[src/rtl/systolic_array_sequencer.sv]
// systolic_array_sequencer
// Initiator-side controller for a weight-stationary N x N systolic array.
// Accepts a weight matrix (cfg stream) and a stream of input vectors (x stream),
// drives the array's load/start controls and operand buses, holds start for a
// fixed settle window, captures the array result and returns it on the y stream.
//
// Ports
//   clk, reset            : single clock (rising edge), async active-low reset
//   cfg_valid/cfg_ready   : weight-load handshake, cfg_weights = N*N elements
//   x_valid/x_ready       : input-vector handshake, x_data = N elements, x_last
//   y_valid/y_ready       : result handshake, y_data = N elements, y_last
//   arr_load_weights      : one-cycle weight load pulse to the array
//   arr_start             : held high for SETTLE_CYCLES per vector
//   arr_x, arr_w          : registered operand buses to the array
//   arr_y, arr_done       : array result and completion flag
//   vec_count             : results delivered since last cfg accept (wraps)
//   err_no_done           : sticky, set when arr_done is low at capture
module systolic_array_sequencer #(
    parameter int DATA_WIDTH    = 16,
    parameter int N             = 4,
    parameter int SETTLE_CYCLES = 2 * N
) (
    input  logic                         clk,
    input  logic                         reset,
    input  logic                         cfg_valid,
    output logic                         cfg_ready,
    input  logic [N*N*DATA_WIDTH-1:0]    cfg_weights,
    input  logic                         x_valid,
    output logic                         x_ready,
    input  logic [N*DATA_WIDTH-1:0]      x_data,
    input  logic                         x_last,
    output logic                         y_valid,
    input  logic                         y_ready,
    output logic [N*DATA_WIDTH-1:0]      y_data,
    output logic                         y_last,
    output logic                         arr_load_weights,
    output logic                         arr_start,
    output logic [N*DATA_WIDTH-1:0]      arr_x,
    output logic [N*N*DATA_WIDTH-1:0]    arr_w,
    input  logic [N*DATA_WIDTH-1:0]      arr_y,
    input  logic                         arr_done,
    output logic [15:0]                  vec_count,
    output logic                         err_no_done
);

    localparam int CNT_W = (SETTLE_CYCLES > 1) ? $clog2(SETTLE_CYCLES + 1) : 1;

    typedef enum logic [2:0] {
        IDLE,
        LOAD,
        WAIT_X,
        RUN,
        DRAIN,
        OUT
    } state_t;

    state_t           state;
    logic [CNT_W-1:0] settle_cnt;
    logic             last_flag;

    // Handshake/control outputs are registered alongside the state so each one
    // is asserted exactly in the cycles its state is active, with no path from
    // any *_valid/*_ready input to an output.
    always_ff @(posedge clk or negedge reset) begin
        if (!reset) begin
            state            <= IDLE;
            settle_cnt       <= '0;
            last_flag        <= 1'b0;
            cfg_ready        <= 1'b1;
            x_ready          <= 1'b0;
            y_valid          <= 1'b0;
            y_last           <= 1'b0;
            y_data           <= '0;
            arr_load_weights <= 1'b0;
            arr_start        <= 1'b0;
            arr_x            <= '0;
            arr_w            <= '0;
            vec_count        <= '0;
            err_no_done      <= 1'b0;
        end else begin
            case (state)
                IDLE: begin
                    if (cfg_valid) begin
                        arr_w            <= cfg_weights;
                        vec_count        <= '0;
                        err_no_done      <= 1'b0;
                        cfg_ready        <= 1'b0;
                        arr_load_weights <= 1'b1;
                        state            <= LOAD;
                    end
                end
                LOAD: begin
                    arr_load_weights <= 1'b0;
                    x_ready          <= 1'b1;
                    state            <= WAIT_X;
                end
                WAIT_X: begin
                    if (x_valid) begin
                        arr_x      <= x_data;
                        last_flag  <= x_last;
                        settle_cnt <= CNT_W'(SETTLE_CYCLES);
                        x_ready    <= 1'b0;
                        arr_start  <= 1'b1;
                        state      <= RUN;
                    end
                end
                RUN: begin
                    // Counter holds SETTLE_CYCLES in the first RUN cycle, so
                    // reaching 1 marks the last cycle of the settle window.
                    if (settle_cnt == CNT_W'(1)) begin
                        arr_start <= 1'b0;
                        state     <= DRAIN;
                    end else begin
                        settle_cnt <= settle_cnt - CNT_W'(1);
                    end
                end
                DRAIN: begin
                    y_data  <= arr_y;
                    if (!arr_done) begin
                        err_no_done <= 1'b1;
                    end
                    y_valid <= 1'b1;
                    y_last  <= last_flag;
                    state   <= OUT;
                end
                OUT: begin
                    if (y_ready) begin
                        y_valid   <= 1'b0;
                        y_last    <= 1'b0;
                        vec_count <= vec_count + 16'd1;
                        if (last_flag) begin
                            cfg_ready <= 1'b1;
                            state     <= IDLE;
                        end else begin
                            x_ready <= 1'b1;
                            state   <= WAIT_X;
                        end
                    end
                end
                default: begin
                    state            <= IDLE;
                    cfg_ready        <= 1'b1;
                    x_ready          <= 1'b0;
                    y_valid          <= 1'b0;
                    arr_load_weights <= 1'b0;
                    arr_start        <= 1'b0;
                end
            endcase
        end
    end

endmodule

[config.mk]
export PLATFORM = ihp-sg13g2
export DESIGN_NAME = systolic_array_sequencer
export DESIGN_NICKNAME = d
export VERILOG_FILES = /design/src/rtl/systolic_array_sequencer.sv
export SDC_FILE = /design/constraint.sdc
export NUM_CORES = 1
export LEC_CHECK = 0
export ABC_AREA = 1
export BUFFER_PORTS_ARGS = -buffer_cell sg13g2_buf_2
export CAP_MARGIN = 20
export CORE_MARGIN = 22
export CORE_UTILIZATION = 44
export CTS_BUF_LIST = sg13g2_buf_4
export DETAILED_ROUTE_END_ITERATION = 10
export HOLD_SLACK_MARGIN = 0.1
export PLACE_DENSITY = 0.77
export SLEW_MARGIN = 10
export SYNTH_ARGS = -nofsm -noshare
export SYNTH_HDL_FRONTEND = slang
export SYNTH_SLANG_ARGS = --single-unit
[constraint.sdc]
create_clock -name clk -period 1.05 [get_ports clk]
set_input_delay 0.105 -clock clk [delete_from_list [all_inputs] [get_ports clk]]
set_output_delay 0.105 -clock clk [all_outputs]
set_load 0.02 [all_outputs]
-- Yosys cells after proc, flatten, opt, wreduce, memory -nomap -nowiden
Cells that the tools add are included.
- bits in registers: 415
- input bits: 391
- logic and storage cells: 87
- output and inout port bits: 407
- add/sub/neg operators: 2
- equality and inequality tests: 14
- multiplexer cells: 30
- reductions and logical operators: 22
- bitwise operators: 5
- operator list (cell ; number):
    16-bit 2-to-1 mux ; 2
    16-bit one-hot mux with 2 select lines ; 1
    3-bit one-hot mux with 6 select lines ; 1
    16-bit by 1-bit adder with 16-bit output, second input constant ; 1
    2-bit != test, second input constant ; 8
    4-bit OR reduction ; 4
    3-bit 2-to-1 mux ; 4
    3-bit AND reduction ; 4
    4-bit AND reduction ; 3
    1-bit 2-to-1 mux ; 11
    2-bit AND reduction ; 5
    1-bit one-hot mux with 3 select lines ; 3
    4-bit 2-to-1 mux ; 2
    4-bit one-hot mux with 2 select lines ; 1
    2-bit nonzero test ; 4
    3-bit by 2-bit equality test with 1-bit output, second input constant ; 2
    3-bit equality test, second input constant ; 2
    1-bit one-hot mux with 2 select lines ; 3
    1-bit inverter ; 5
    4-bit by 1-bit equality test with 1-bit output, second input constant ; 1
    1-bit one-hot mux with 4 select lines ; 1
    4-bit by 1-bit subtractor with 4-bit output, second input constant ; 1
    3-bit by 1-bit equality test with 1-bit output, second input constant ; 1
    3-bit logical NOT ; 1
    2 further kinds ; 2

-- Depth between registers and ports, before layout
Gate-level depths: netlist (run 1).
- depth in word-level cells: 4
- mapped depth: 12

-- Least setup slack after synthesis (run 1)
Ideal clock, no wire load.
- path kind: register to register
- from: register state[2]
- to: register y_data[10]
- arrival time: 1005 ps
- setup slack: -77 ps
- buffers on the path: 3
- setup time: 122 ps
- period minus slack after synthesis: 1127 ps
- stages on the path, launching flop included: 9
- cell sequence: dfrbpq_1 -> buf_4 -> inv_1 -> nor2_1 -> inv_1 -> nor2_1 -> buf_2 -> buf_2 -> mux2_1
- longest elaborated chain between the ends: 1
- RTL lines (item ; RTL line ; RTL):
    start, declared ; 57 ; state_t state;
    start signal, assigned ; 66 ; state <= IDLE;
    start signal, assigned ; 89 ; state <= LOAD;
    start signal, assigned ; 95 ; state <= WAIT_X;
    3-bit equality test ; 81 ; case (state)
    end signal, assigned ; 118 ; y_data <= arr_y;
    end, declared ; 34 ; output logic [N*DATA_WIDTH-1:0] y_data,
No other way between the ends.
A chain may end at the register's enable or synchronous reset.

-- Worst setup path after layout (run 1)
- from: register vec_count[2]
- to: register vec_count[10]
- longest elaborated chain between the ends: 3
- RTL lines (item ; RTL line ; RTL):
    start, declared ; 42 ; output logic [15:0] vec_count,
    start signal, assigned ; 130 ; vec_count <= vec_count + 16'd1;
    16-bit by 1-bit adder with 16-bit output ; 130 ;
    16-bit 2-to-1 mux ; 127 ; if (y_ready) begin
    16-bit one-hot mux with 2 select lines ; 81 ;
No other way between the ends. The select of a mux whose other input is x is not followed.

==> results.yml, run 1 <==
yosys:
  synth_nets: 1394
  synth_cells: 1003
  seq_area_frac_synth: 0.7022
  synthDistinctLibCells: 22
  ys_warn_count: 1
  yosys_register_bits: 415
  syn_avg_cell_area_um2: 28.86
  synth_area_um2: 28950
finish:
  final_common_cell: "buf_2"
  seq_area_um2: 20350
  fin_nets: 2874
  drive_gt1_frac: 0.4514
  diodes: 0
  multiInputGateArea_um2: 8254
  fin_cells: 2530
  nFillCells: 2034
  stdcell_area_um2: 49050
  syn_to_final_growth_pct: 69.42
  layout_common_cells: "buf_2 (827), dfrbpq_1 (402), dlygate4sd3_1 (390)"
sta:
  drv_fanout: 1
  slew_violations: 0
  holdWs_ps: 194.2
  fmax_mhz: 824.3
  worstMarginPinSlew_ps: 265.5
  hold_viol_final: 0
  relSlewSlack: 0.8941
  tns_ps: -13330
  grt_setup_unrepaired: "true"
  skew_ps: 16.30
  layout_min_cycle_time_ps: 1213
  finalCritPeriodShare: 1.155
  worst_slack_ps: -163.1
  setup_viol: 336
run:
  maxCapViolCount: 0
grt:
  grt_pass1_vias: 16040
  grt_usage: 0.1507
  grt_max_degree: 17
  antenna_found_initial: 0
  grt-ovfl-total: 0
  grt_pass1_wl_mm: 148.6
drt:
  route.detailed.drc: 0
  wl_metal3_mm: 45.00
  wl_metal2_mm: 59.14
  routed_wl_mm: 109.5
  drtIter0Drc: 1155
  drt-vias-per-instance: 6.079
  route.metal4.wl_mm: 5.164
  vias: 15380
  drtPass1Iterations: 5
  ant_nets: 0
  wire_per_inst_um: 43.29
setup_path:
  end_kind: "flip-flop"
  crit_type: "reg2reg"
  arrival_ps: 1560
  crit_path_max_incr_delay_ps: 210
  cp.required_ps: 1390
  crit_slowest_cell: "nand3_1"
  cp_max_fo: 3
  path_cells: "buf_2 > nor2b_2 > nand3_1 > nor3_2 > nand3_1 > nor3_2 > nor2b_1 > nor2_1"
  cp-start-kind: "flip-flop"
placement:
  place_area_um2: 38610
  place_inst: 1966
  post-dp-hpwl_mm: 68.46
  port_buffers: 797
  finalWeightedCongestion: 0.6590
floorplan:
  taps: 0
  die_h_um: 300.5
  initial_utilization: 0.4460
  ios: 798
  fp.dieArea_um2: 90310
  core_um2: 64920
  die-width_um: 300.5
  num_rows: 67
clock_network:
  cts_sinks: 415
  clock_path_buffers: 3
  cts_buffers: 87
  cts.clk_slew.worst_paths_ps: 50
  htree_levels: 4
  cts_tree: "built"
  clk_latency_ps: 470
  root_buffer: "buf_4"
power_and_ir_drop:
  power_leakage_nw: 1627
  pwr_density_cell_nw_per_um2: 1388
  peakVddDrop_mv: 26.75
outcome:
  violations: "max-fanout violations, negative setup slack"
  status: "complete, but fails checks"
min_path:
  min_path_type: "in2reg"
[worst max-delay path: cells and delay by family, from the launching register on]
| kind | cells | cell delay [ps] |
|---|---|---|
| buffers and inverters | 1 | 80 |
| flip-flops | 1 | 190 |
| AND/OR/NAND/NOR | 7 | 830 |
[state kept, by name, indices dropped and copies added, names as in the netlist]
register	count
arr_w	256
arr_x	64
y_data	64
vec_count	16
settle_cnt	4
state	3
arr_load_weights	1
arr_start	1
cfg_ready	1
err_no_done	1
last_flag	1
x_ready	1
y_last	1
y_valid	1
[where the power goes]
part | switching [mW] | internal [mW] | total [mW]
combinational | 12.2 | 12.8 | 25.0
sequential | 3.44 | 31.9 | 35.3
clock | 4.22 | 3.54 | 7.76
[final timing paths]
| path | to | start | depth (start not counted) | slack, ps |
|---|---|---|---|---|
| min in group asynchronous | arr_w[211] | reset | 2 | 320 |
| worst max register to register | vec_count[10] | vec_count[2] | 8 | -160 |
| max in group asynchronous | arr_w[187] | reset | 4 | 190 |
| worst min-delay path | err_no_done | arr_done | 3 | 190 |
| worst min register to register | y_valid | y_valid | 2 | 300 |
| worst max-delay path | vec_count[10] | vec_count[2] | 8 | -160 |
[synthesized netlist by cell type]
cell	n	area, µm²
a21oi_1	10	90.72
buf_4	2	29.03
mux2_1	385	6985
a21o_1	2	25.40
nand4_1	3	32.66
nor2_2	2	21.77
nand3_1	14	127.0
nand2_1	20	145.2
buf_2	18	163.3
nand2b_1	3	27.22
buf_1	27	196.0
nor3_1	17	154.2
inv_2	2	14.52
nor2_1	30	217.7
nor2b_1	3	27.22
nor4_1	2	21.77
nand2_2	1	10.89
nor3_2	1	16.33
dfrbpq_1	415	20330
o21ai_1	15	136.1
a221oi_1	1	14.52
inv_1	30	163.3
[layout make-up]
cell class / instances / area share
multi-input combinational: 509 / 0.1683
sequential: 415 / 0.4150
inverter: 32 / 0.004328
clock inverter: 39 / 0.004957
timing repair buffer: 1438 / 0.3788
clock buffer: 97 / 0.02871
[routing by layer]
layer / vias up / GRT usage / share of wire
Metal3: 612 / 0.2196 / 0.41
Metal2: 7878 / 0.3894 / 0.54
Metal4: 11 / 0.01315 / 0.047
Metal5: - / 0.0003431 / 0.0020
Metal1: 6879 / - / -
[timing repair]
item	CTS	global route
endpoints found under the hold margin	415	0
hold buffers	390	0
gates resized for setup	131	91
pin swaps	10	14
gates cloned	0	0
setup buffers	35	16
setup endpoints to repair	363	413
[stage by stage]
stage	setup WS (ps)	util	power (mW)
2_1_floorplan	-54.02	-	45.25
4_1_cts	-106.1	0.7429	65.39
6_report	-163.1	0.7556	68.07
5_1_grt	-282.4	0.7556	69.97
3_5_place_dp	-142.7	0.5948	55.66
3_3_place_gp	-91.94	0.5948	55.15
[cells by family (layout without fill, tap and decap cells)]
family	Yosys count	count (layout)	synth area share
AOI/OAI and AO/OA	28	28	0.009213
muxes	385	385	0.2413
buffers and inverters	79	1606	0.01955
and+or+nand+nor	96	96	0.02770
DFF	415	415	0.7022
Note: power is estimated with default switching activity, not from simulation.
==> run 2: changes to the inputs <==
Settings changed: CORE_UTILIZATION 44 to 45, GPL_ROUTABILITY_DRIVEN from default to 0, PLACE_DENSITY 0.77 to 0.76, SETUP_SLACK_MARGIN from default to 0.15.
Clock period 1.05 ns to 1.35 ns, I/O delays scaled along.
==> run 2 against run 1 <==
  * The run ends with max-fanout violations unresolved
  * Setup slack improved by 290 ps
  * Critical endpoint is now vec_count[11]
  * Sequential cell count unchanged
  * Highest routed layer unchanged
  * Worst hold slack improved by 19 ps
  * Fmax decreased by 0.70%
  * Sequential power decreased by 22%
  * First-iteration DRC count decreased by 1.0%
  * Global-route usage decreased by 0.58 points
  * Clock skew increased by 1.5 ps
==> results.yml, run 2 (synthesized netlist as in run 1, its figures left out) <==
sta:
  layout_min_cycle_time_ps: 1222
  skew_ps: 17.83
  drv_fanout: 1
  worst_slack_ps: 128.4
  relSlewSlack: 0.8916
  setup_viol: 0
  grt_setup_unrepaired: "true"
  slew_violations: 0
  hold_viol_final: 0
  fmax_mhz: 818.6
  worstMarginPinSlew_ps: 271.8
  finalCritPeriodShare: 0.9049
finish:
  diodes: 0
  fin_nets: 2817
  reg_top3: "arr_w x256, arr_x x64, y_data x64"
  layout_common_cells: "buf_2 (844), dfrbpq_1 (412), dlygate4sd3_1 (390)"
  largest_reg_flops: 256
  nFillCells: 2223
  regMostFlops: "arr_w"
  stdcell_area_um2: 45820
  final_common_cell: "buf_2"
  syn_to_final_growth_pct: 58.25
  drive_gt1_frac: 0.4113
setup_path:
  cp-start-kind: "flip-flop"
  reg2reg_setup_slack_ps: 130
  r2r-start: "state[1]"
  reg2reg_depth: 7
  r2r-end: "vec_count[11]"
  crit_end: "vec_count[11]"
  cp_max_fo: 5
  crit_type: "reg2reg"
  cp.required_ps: 1670
  arrival_ps: 1540
  startpoint: "state[1]"
  end_kind: "flip-flop"
clock_network:
  cts.clk_slew.worst_paths_ps: 50
  cts_sinks: 415
  clock_path_buffers: 3
  root_buffer: "buf_4"
  clk_latency_ps: 470
  htree_levels: 4
  cts_buffers: 86
  cts_tree: "built"
placement:
  post-dp-hpwl_mm: 67.70
  port_buffers: 797
  pre_cts_slack_ps: -91.05
  place_area_um2: 37440
floorplan:
  fp.dieArea_um2: 88590
  initial_utilization: 0.4579
  num_rows: 66
  core_um2: 63230
  die-width_um: 297.6
  ios: 798
  die_h_um: 297.6
  taps: 0
grt:
  grt_max_degree: 17
  antenna_found_initial: 0
  grt_pass1_wl_mm: 140.9
  grt_usage: 0.1449
  grt_pass1_vias: 15360
  grt-ovfl-total: 0
run:
  maxCapViolCount: 0
drt:
  ant_nets: 0
  route.detailed.drc: 0
  drtIter0Drc: 1143
  wire_per_inst_um: 41.35
  drtPass1Iterations: 5
  drt-vias-per-instance: 5.974
  vias: 14740
  routed_wl_mm: 102.1
min_path:
  min_path_type: "in2reg"
  hold_start: "arr_done"
power_and_ir_drop:
  peakVddDrop_mv: 13.69
  power_leakage_nw: 1613
  pwr_density_cell_nw_per_um2: 1102
  power_mw: 50.47
outcome:
  violations: "max-fanout violations"
  status: "complete, but fails checks"
[run 2: cell count changes in the layout (fill, tap and decap cells not counted), sizes merged]
cell / delta
buf: -56
inv: -6
[run 2: how the worst min path moves through the flow]
stage,to,cells past startpoint
finish,err_no_done,3
global route,err_no_done,3
CTS,err_no_done,3
detailed placement,y_valid,2
global placement,err_no_done,2
floorplan,err_no_done,1
[run 2: layer usage]
layer,wire length (µm),track usage,vias up,share of wire
Metal2,53450,0.3672,7383,0.52
Metal3,43410,0.2196,587,0.43
Metal5,137,0,-,0.0013
Metal1,-,-,6759,-
Metal4,5064,0.009449,14,0.050
[run 2: area by class of cell]
cell class              instances  area, µm²  share of cell area
flip-flops and latches        415      20340              0.4439
clock buffers                  97       1408             0.03073
multi-input cells             509       8119              0.1772
repair buffers               1382      15560              0.3397
inverters                      32      183.3            0.004000
clock inverters                33      206.8            0.004515
[run 2: power breakdown]
part | total (mW) | internal, mW | switching, mW
logic | 17.2 | 8.27 | 8.92
registers | 27.4 | 24.8 | 2.59
clock network | 5.91 | 2.73 | 3.18
total | 50.5 | 35.8 | 14.7
[run 2: metrics by stage]
step | setup TNS, ps | hold slack (ps) | std cells | util
2_1_floorplan | 0 | 216.8 | 1003 | -
3_3_place_gp | 0 | 281.4 | 1924 | 0.5917
3_5_place_dp | -639.1 | 281.5 | 1928 | 0.5922
4_1_cts | 0 | 178.8 | 2456 | 0.7202
5_1_grt | 0 | 154.7 | 2468 | 0.7246
6_report | 0 | 213.3 | 2468 | 0.7246
[run 2: critical path, cell delays in order, from the launching register on]
cell and delay, ps:
dfrbpq_2 210, inv_2 70, nand4_1 180, nand2_2 90, nand3_1 140, nor3_2 140, nand3_1 140, a21oi_1 110
[run 2: what timing repair did]
| action | 4_1_cts | 5_1_grt |
|---|---|---|
| setup buffers | 8 | 12 |
| pin swaps | 4 | 11 |
| setup endpoints to repair | 210 | 234 |
| gates resized for setup | 14 | 46 |
| gates cloned | 0 | 0 |
| endpoints found under the hold margin | 405 | 0 |
| hold buffers | 390 | 0 |
==> run 3: changes to the inputs <==
Clock period 1.35 ns to 1.3 ns, I/O delays scaled along.
==> run 3 against run 2 <==
  * The run still ends with max-fanout violations unresolved
  * Design area up 0.91%
  * Fmax down 1.7%
  * Sequential cell count unchanged
  * Clock skew about the same
  * Clock power up 7.1%
  * First-iteration DRC count up 2.0%
  * Sequential share of layout area down 0.40 points
==> results.yml, run 3 (synthesized netlist as in run 1, its figures left out) <==
floorplan:
  initial_utilization: 0.4579
  ios: 798
  die_h_um: 297.6
  num_rows: 66
  fp.dieArea_um2: 88590
  core_um2: 63230
  die-width_um: 297.6
  taps: 0
grt:
  antenna_found_initial: 0
  grt_max_degree: 17
  grt-ovfl-total: 0
  grt_pass1_wl_mm: 140.4
  grt_pass1_vias: 15440
  grt_usage: 0.1438
clock_network:
  cts_sinks: 415
  cts_tree: "built"
  cts_buffers: 88
  cts.clk_slew.worst_paths_ps: 50
  clock_path_buffers: 3
  clk_latency_ps: 450
  htree_levels: 4
  root_buffer: "buf_4"
setup_path:
  r2r-end: "vec_count[6]"
  crit_end: "vec_count[6]"
  cp_max_fo: 4
  cp-start-kind: "flip-flop"
  reg2reg_setup_slack_ps: 60
  r2r-start: "state[0]"
  cp.required_ps: 1610
  reg2reg_depth: 11
  end_kind: "flip-flop"
  arrival_ps: 1550
  startpoint: "state[0]"
  crit_type: "reg2reg"
sta:
  relSlewSlack: 0.8937
  layout_min_cycle_time_ps: 1242
  setup_viol: 0
  grt_setup_unrepaired: "true"
  worstMarginPinSlew_ps: 266.6
  hold_viol_final: 0
  fmax_mhz: 805.0
  tns_ps: 0
  drv_fanout: 1
  slew_violations: 0
  finalCritPeriodShare: 0.9556
  skew_ps: 17.75
  holdWs_ps: 164.0
finish:
  stdcell_area_um2: 46230
  fin_nets: 2825
  regMostFlops: "arr_w"
  syn_to_final_growth_pct: 59.69
  final_common_cell: "buf_2"
  drive_gt1_frac: 0.4269
  diodes: 0
  nFillCells: 2155
  largest_reg_flops: 256
  reg_top3: "arr_w x256, arr_x x64, y_data x64"
  layout_common_cells: "buf_2 (856), dfrbpq_1 (411), dlygate4sd3_1 (389)"
power_and_ir_drop:
  pwr_density_cell_nw_per_um2: 1149
  peakVddDrop_mv: 27.33
  power_leakage_nw: 1605
  power_mw: 53.10
outcome:
  violations: "max-fanout violations"
  status: "complete, but fails checks"
drt:
  wl_metal3_mm: 44.41
  drtPass1Iterations: 5
  route.detailed.drc: 0
  vias: 14960
  wire_per_inst_um: 42.20
  ant_nets: 0
  drtIter0Drc: 1166
  drt-vias-per-instance: 6.027
  routed_wl_mm: 104.8
  wl_metal2_mm: 55.61
  route.metal4.wl_mm: 4.688
min_path:
  min_path_type: "in2async"
placement:
  post-dp-hpwl_mm: 68.06
  place_area_um2: 37460
  port_buffers: 797
run:
  maxCapViolCount: 0
-- run 3: changes by cell type in the layout (fill, tap and decap cells not counted), moves of 5 or more --
cell	delta
buf_8	+8
nor2_1	-5
buf_2	+12
buf_4	+5
buf_1	-20
inv_2	+6
nor2_2	+5
-- run 3: worst min-delay path by stage --
stage / from / endpoint / cells after the start
detailed placement: arr_done / err_no_done / 2
finish: reset / arr_w[201] / 2
CTS: reset / arr_x[36] / 2
global route: reset / arr_w[201] / 2
floorplan: arr_done / err_no_done / 1
global placement: arr_done / err_no_done / 2
-- run 3: repair_timing --
action / 4_1_cts / 5_1_grt
setup endpoints to repair: 325 / 338
pin swaps: 10 / 16
hold buffers: 389 / 0
gates resized for setup: 22 / 84
hold endpoints to repair: 396 / 0
setup buffers: 18 / 12
-- run 3: critical path, stage by stage (launching register included) --
cell      delay, ps
dfrbpq_2        200
nor2_2           70
nand3_1         100
buf_2           100
buf_2            70
nand2_2          60
nand3_1         140
buf_1           100
buf_2            80
nor2_2           70
nor2_2           50
nor3_2           60
-- run 3: cell type report --
cell class | instances | area (µm²) | share of cell area
repair buffers | 1388 | 15860 | 0.3431
multi-input cells | 509 | 8163 | 0.1766
inverters | 32 | 196.0 | 0.004239
flip-flops and latches | 415 | 20340 | 0.4399
clock buffers | 97 | 1408 | 0.03046
clock inverters | 42 | 264.9 | 0.005730
-- run 3: per-stage QoR --
stage / worst slack, ps / utilization / std cells
after floorplan: 173.2 / - / 1003
after global placement: 53.55 / 0.5921 / 1922
after detailed placement: -31.04 / 0.5925 / 1925
after CTS: 111.9 / 0.7230 / 2471
after global routing: -0.8950 / 0.7312 / 2483
final: 57.77 / 0.7312 / 2483
-- run 3: metal layers --
layer | GRT usage | share of wire
Metal5 | 0.0003476 | 0.00086
Metal4 | 0.01051 | 0.045
Metal3 | 0.2211 | 0.42
Metal2 | 0.3587 | 0.53
-- run 3: power breakdown --
group	total (mW)	switching (mW)	internal, mW
Combinational	18.3	9.42	8.88
Clock	6.33	3.46	2.87
Sequential	28.5	2.74	25.7
